===== src/rtl/uart_csr_bridge_pkg.sv =====
// UART CSR bridge package: CSR widths, address map, bridge FSM states and
// address-legality helpers shared by the bridge and its users.
// Latency: n/a (types and pure functions only). Backpressure: n/a.
package uart_csr_bridge_pkg;

  localparam int UART_CSR_ADDR_WIDTH = 8;
  localparam int UART_CSR_DATA_WIDTH = 32;

  typedef logic [UART_CSR_ADDR_WIDTH-1:0] uart_csr_addr_t;
  typedef logic [UART_CSR_DATA_WIDTH-1:0] uart_csr_data_t;

  localparam uart_csr_addr_t UART_BAUD_RATE_CSR_ADDR = 8'h00;
  localparam uart_csr_addr_t UART_CONTROL_0_CSR_ADDR = 8'h04;
  localparam uart_csr_addr_t UART_STATUS_0_CSR_ADDR  = 8'h08;

  typedef enum logic [2:0] {
    IDLE    = 3'd0,
    WR      = 3'd1,
    RD      = 3'd2,
    RD_WAIT = 3'd3,
    RSP     = 3'd4
  } uart_csr_bridge_state_t;

  // All three mapped registers are readable.
  function automatic logic uart_csr_rd_legal(input uart_csr_addr_t addr);
    return (addr == UART_BAUD_RATE_CSR_ADDR) ||
           (addr == UART_CONTROL_0_CSR_ADDR) ||
           (addr == UART_STATUS_0_CSR_ADDR);
  endfunction

  // STATUS_0 is read-only, so only BAUD_RATE and CONTROL_0 take writes.
  function automatic logic uart_csr_wr_legal(input uart_csr_addr_t addr);
    return (addr == UART_BAUD_RATE_CSR_ADDR) ||
           (addr == UART_CONTROL_0_CSR_ADDR);
  endfunction

endpackage


===== src/rtl/uart_csr_bridge.sv =====
// Host-side initiator: turns one valid/ready command into exactly one CSR wen/ren strobe.
// Latency: strobe in cycle 1; response in cycle 2 (write/rejected) or cycle 3 (legal read).
// Backpressure: one command outstanding; rsp_ready low holds RSP and blocks new commands.
//
// Ports: clk/rst_n (sync, active-low); req_* command channel (valid/ready);
//   rsp_* response channel (valid/ready, rdata + error); csr_* strobes, address
//   and data toward the UART CSR block, csr_rd_data registered one cycle after ren.
// Build option: UART_CSR_BRIDGE_WR_RSP_EN -- when defined, writes also return a
//   response; when undefined, legal writes finish silently and illegal writes are dropped.
module uart_csr_bridge
  import uart_csr_bridge_pkg::*;
#(
  parameter int ADDR_W = UART_CSR_ADDR_WIDTH,
  parameter int DATA_W = UART_CSR_DATA_WIDTH
) (
  input  logic              clk,
  input  logic              rst_n,
  input  logic              req_valid,
  output logic              req_ready,
  input  logic              req_write,
  input  logic [ADDR_W-1:0] req_addr,
  input  logic [DATA_W-1:0] req_wdata,
  output logic              rsp_valid,
  input  logic              rsp_ready,
  output logic [DATA_W-1:0] rsp_rdata,
  output logic              rsp_error,
  output logic [ADDR_W-1:0] csr_wr_addr,
  output logic [DATA_W-1:0] csr_wr_data,
  output logic              csr_wen,
  output logic [ADDR_W-1:0] csr_rd_addr,
  output logic              csr_ren,
  input  logic [DATA_W-1:0] csr_rd_data
);

`ifdef UART_CSR_BRIDGE_WR_RSP_EN
  localparam bit WR_RSP = 1'b1;
`else
  localparam bit WR_RSP = 1'b0;
`endif

  uart_csr_bridge_state_t state;
  logic [ADDR_W-1:0]      addr_q;
  logic [DATA_W-1:0]      wdata_q;
  logic                   write_q;
  logic                   err_q;
  logic                   accept;
  logic                   legal;

  assign accept = req_valid && req_ready;
  assign legal  = req_write ? uart_csr_wr_legal(uart_csr_addr_t'(req_addr))
                            : uart_csr_rd_legal(uart_csr_addr_t'(req_addr));

  // One captured address feeds both CSR ports; only the strobe says which is live.
  assign csr_wr_addr = addr_q;
  assign csr_rd_addr = addr_q;
  assign csr_wr_data = wdata_q;

  always_ff @(posedge clk) begin
    if (!rst_n) begin
      state     <= IDLE;
      req_ready <= 1'b0;
      rsp_valid <= 1'b0;
      rsp_rdata <= '0;
      rsp_error <= 1'b0;
      csr_wen   <= 1'b0;
      csr_ren   <= 1'b0;
      addr_q    <= '0;
      wdata_q   <= '0;
      write_q   <= 1'b0;
      err_q     <= 1'b0;
    end else begin
      // Strobes are single-cycle pulses by construction.
      csr_wen <= 1'b0;
      csr_ren <= 1'b0;
      case (state)
        IDLE: begin
          req_ready <= 1'b1;
          if (accept) begin
            req_ready <= 1'b0;
            addr_q    <= req_addr;
            wdata_q   <= req_wdata;
            write_q   <= req_write;
            err_q     <= !legal;
            rsp_rdata <= '0;
            rsp_error <= 1'b0;
            if (legal && !req_write) begin
              state   <= RD;
              csr_ren <= 1'b1;
            end else begin
              // Rejected commands also pass through WR (without a strobe) so
              // their response lands in cycle 2, same as a legal write.
              state   <= WR;
              csr_wen <= legal;
            end
          end
        end
        WR: begin
          // Rejected reads always answer; writes answer only when enabled.
          if (WR_RSP || !write_q) begin
            state     <= RSP;
            rsp_valid <= 1'b1;
            rsp_error <= err_q;
          end else begin
            state     <= IDLE;
            req_ready <= 1'b1;
          end
        end
        RD: begin
          state <= RD_WAIT;
        end
        RD_WAIT: begin
          // CSR read data is registered, so it is valid in this cycle only.
          rsp_rdata <= csr_rd_data;
          rsp_valid <= 1'b1;
          state     <= RSP;
        end
        RSP: begin
          if (rsp_ready) begin
            rsp_valid <= 1'b0;
            rsp_rdata <= '0;
            rsp_error <= 1'b0;
            req_ready <= 1'b1;
            state     <= IDLE;
          end
        end
        default: begin
          state     <= IDLE;
          req_ready <= 1'b0;
          rsp_valid <= 1'b0;
        end
      endcase
    end
  end

endmodule

===== config.mk =====
export PLATFORM = asap7
export DESIGN_NAME = uart_csr_bridge
export DESIGN_NICKNAME = d
export VERILOG_FILES = /design/src/rtl/uart_csr_bridge_pkg.sv /design/src/rtl/uart_csr_bridge.sv
export SDC_FILE = /design/constraint.sdc
export NUM_CORES = 1
export LEC_CHECK = 0
export BUFFER_PORTS_ARGS = -buffer_cell BUFx2_ASAP7_75t_R
export CAP_MARGIN = 20
export CORE_AREA = 1 1 11.3 11.5
export CORNER = WC
export CTS_CLUSTER_DIAMETER = 30
export DETAILED_ROUTE_END_ITERATION = 8
export DIE_AREA = 0 0 12.3 12.5
export PLACE_DENSITY = 0.77
export SLEW_MARGIN = 20
export SYNTH_ARGS = -nofsm -noshare
export SYNTH_HDL_FRONTEND = slang
export SYNTH_SLANG_ARGS = --single-unit

===== constraint.sdc =====
# times in ps, capacitances in fF
create_clock -name clk -period 520 [get_ports clk]
set_clock_uncertainty 10 [all_clocks]
set_input_delay 130 -clock clk [delete_from_list [all_inputs] [get_ports clk]]
set_output_delay 130 -clock clk [all_outputs]
set_load 1 [all_outputs]

==> out/qor.yml <==
routing:
  drcViolationCount: 0
  drtIter0Drc: 52
  avgViaCountPerCell: 6.004
  first_pass_iters: 4
  drt-total-wl_um: 908
  ant_nets: 0
  wl_per_cell_um: 1.685
  route.vias.total: 3236
critical_path:
  critPathKind: "register to register"
  critPathTopFamily: "simple AND/OR/NAND/NOR gates"
  cp-end-kind: "register"
  required_ps: 584
  cp_max_fo: 44
  crit_path_max_incr_delay_ps: 145
  critical_path_depth: 4
  path_cells: "AND5x1 > AND2x2 > OA21x2 > AO21x1"
  cp.arrival_ps: 523
  reg2regPathDepth: 4
  crit_slowest_cell: "DFFHQNx1"
  cp_num_buf_inv: 0
  critPathLaunchType: "register"
synthesis:
  avgSynthCellArea_um2: 0.1346
  yosysWarnings: 1
  synthesis.instances: 345
  syn-cell-area_um2: 46.42
  synth_nets: 422
  synth-seq-cells: 82
  synthDistinctLibCells: 25
  yosysSeqAreaShare: 0.5151
final_layout:
  drive_above_1_share: 0.4212
  utilization: 0.5377
  n_fill_cell: 522
  final_cell_count_no_fill: 539
  antenna_cells: 0
  multiInputGateArea_um2: 13.30
  mostFrequentLayoutCells: "BUFx2 (173), INVx1 (84), DFFHQNx1 (82)"
  area_delta_synth_final_pct: 21.92
  nets: 536
  area.sequential_um2: 23.91
  layout_commonest_cell: "BUFx2"
power_and_ir_drop:
  p_clk_frac: 0.272
  power.switching_w: 0.00006728
  p_total_w: 0.0002761
  combinationalPowerShare: 0.145
  swShare: 0.2437
  power_density_nw_per_um2: 4877
  seq_power_share: 0.583
  leakage_nw: 713.6
  peakVddDrop_mv: 1.951
  intPower_w: 0.0002081
sta:
  fin_setup_tns_ps: 0
  timing.final.hold_violations: 0
  rsz0062_at_grt: "no"
  finalSetupViolCount: 0
  min_period_ps: 459.3
  slew_violations: 0
  fin_crit_sh: 0.8833
  fin_hold_ws_ps: 46.71
  worstMarginPinSlew_ps: 186.3
  max_freq_ghz: 2.177
  relSlewSlack: 0.4179
grt:
  grt_first_pass_wirelength_um: 1450
  grt_max_degree: 45
  grtUsageTotal: 0.07259
  overflow: 0
  first_global_vias: 3217
clocking:
  clockBufferDepth: 2
  cts_setup_buffers: 0
  clk_latency_ps: 95
  clock-sinks: 82
  cts_tree: "done"
  clk_pin_slew_ps: 56
  cts.repair.resized: 0
  cts_hold_buf: 0
  htree_levels: 3
  ctsRootBufferMaster: "BUFx2"
  cts_inserted_buffers: 9
floorplanning:
  rows: 38
  core_area_um2: 105.3
  dieArea_um2: 153.8
  ioPinCount: 162
  die_w_um: 12.30
  die_h_um: 12.50
  initial_core_util: 0.4410
place:
  gp_congestion: 0.5473
  dpl.cell_count: 524
  port_buffers: 161
  hpwl_um: 705.6
min_path:
  hold_path.class: "input port to register"
  hold_path_depth: 2
status:
  status: "complete, no violations"
run:
  maxCapViolCount: 0
## cell type report
cell class | count | share of cell area
Clock buffer | 14 | 0.02267
Tap cell | 76 | 0.03916
Sequential cell | 82 | 0.4225
Multi-Input combinational cell | 116 | 0.2349
Timing Repair Buffer | 164 | 0.2115
Clock inverter | 1 | 0.001288
Inverter | 86 | 0.06801
## flip-flops by register name, indices dropped and copies added (netlist names)
name,cells
rsp_error,1
csr_ren,1
err_q,1
rsp_rdata,32
csr_wen,1
req_ready,1
write_q,1
csr_rd_addr,8
state,3
csr_wr_data,32
rsp_valid,1
## cell usage after synthesis
| library cell | number | share of area |
|---|---|---|
| AND2x2 | 5 | 0.0094 |
| AND3x1 | 5 | 0.0094 |
| AND4x1 | 1 | 0.0022 |
| AND4x2 | 2 | 0.0050 |
| AND5x1 | 1 | 0.0025 |
| AO21x1 | 8 | 0.015 |
| AO22x1 | 41 | 0.12 |
| AO32x1 | 32 | 0.080 |
| AOI21x1 | 2 | 0.0050 |
| BUFx12f | 1 | 0.0057 |
| BUFx2 | 26 | 0.041 |
| BUFx3 | 30 | 0.057 |
| BUFx6f | 4 | 0.013 |
| DFFHQNx1 | 82 | 0.52 |
| INVx1 | 84 | 0.079 |
| INVx3 | 1 | 0.0016 |
| INVx5 | 1 | 0.0022 |
| NAND2x1 | 4 | 0.0075 |
| NOR2x1 | 2 | 0.0038 |
| NOR3x1 | 1 | 0.0035 |
| OA211x2 | 3 | 0.0075 |
| OA21x2 | 4 | 0.0088 |
| OAI21x1 | 1 | 0.0025 |
| OR3x1 | 3 | 0.0057 |
| OR4x1 | 1 | 0.0022 |
## layer usage
metal  part of all wire  wire length, µm  global-route usage
M4                 0.18              160             0.05183
M5                0.065               59             0.03495
M3                 0.39              355              0.1227
M2                 0.37              332              0.1526
M7                    0                0                   0
M6                    0                0                   0
## stage by stage
stage          setup slack (ps)  instance area (µm²)
6_report                  60.67                56.60
4_1_cts                   60.15                56.60
2_1_floorplan             110.7                46.42
3_3_place_gp              70.51                55.24
3_5_place_dp              65.68                55.24
5_1_grt                   38.75                56.60
## kinds of logic after synthesis
family | after synthesis | share of synthesized area
flops | 82 | 0.5151
compound gates | 91 | 0.2352
buf+inv | 147 | 0.1985
simple gates | 25 | 0.05119
## path summary, 6_finish.rpt
check	start	end	slack (ps)
setup / recovery	state[2]$_SDFFE_PN0P_	err_q$_SDFFE_PN0P_	61
hold / removal	req_write	csr_wen$_SDFF_PP0_	47
setup reg to reg	state[2]$_SDFFE_PN0P_	err_q$_SDFFE_PN0P_	61
hold reg to reg	rsp_rdata[24]$_SDFFE_PN0P_	rsp_rdata[24]$_SDFFE_PN0P_	83
## power by group through the flow
stage / clock (W) / combinational (W) / sequential, W
floorplan: 0 / 0.0000272 / 0.000167
global placement: 0 / 0.0000398 / 0.000167
detailed placement: 0 / 0.0000402 / 0.000167
CTS: 0.0000770 / 0.0000404 / 0.000161
global route: 0.0000809 / 0.0000427 / 0.000161
finish: 0.0000752 / 0.0000400 / 0.000161
No activity file was read; power rests on OpenSTA's default activity.
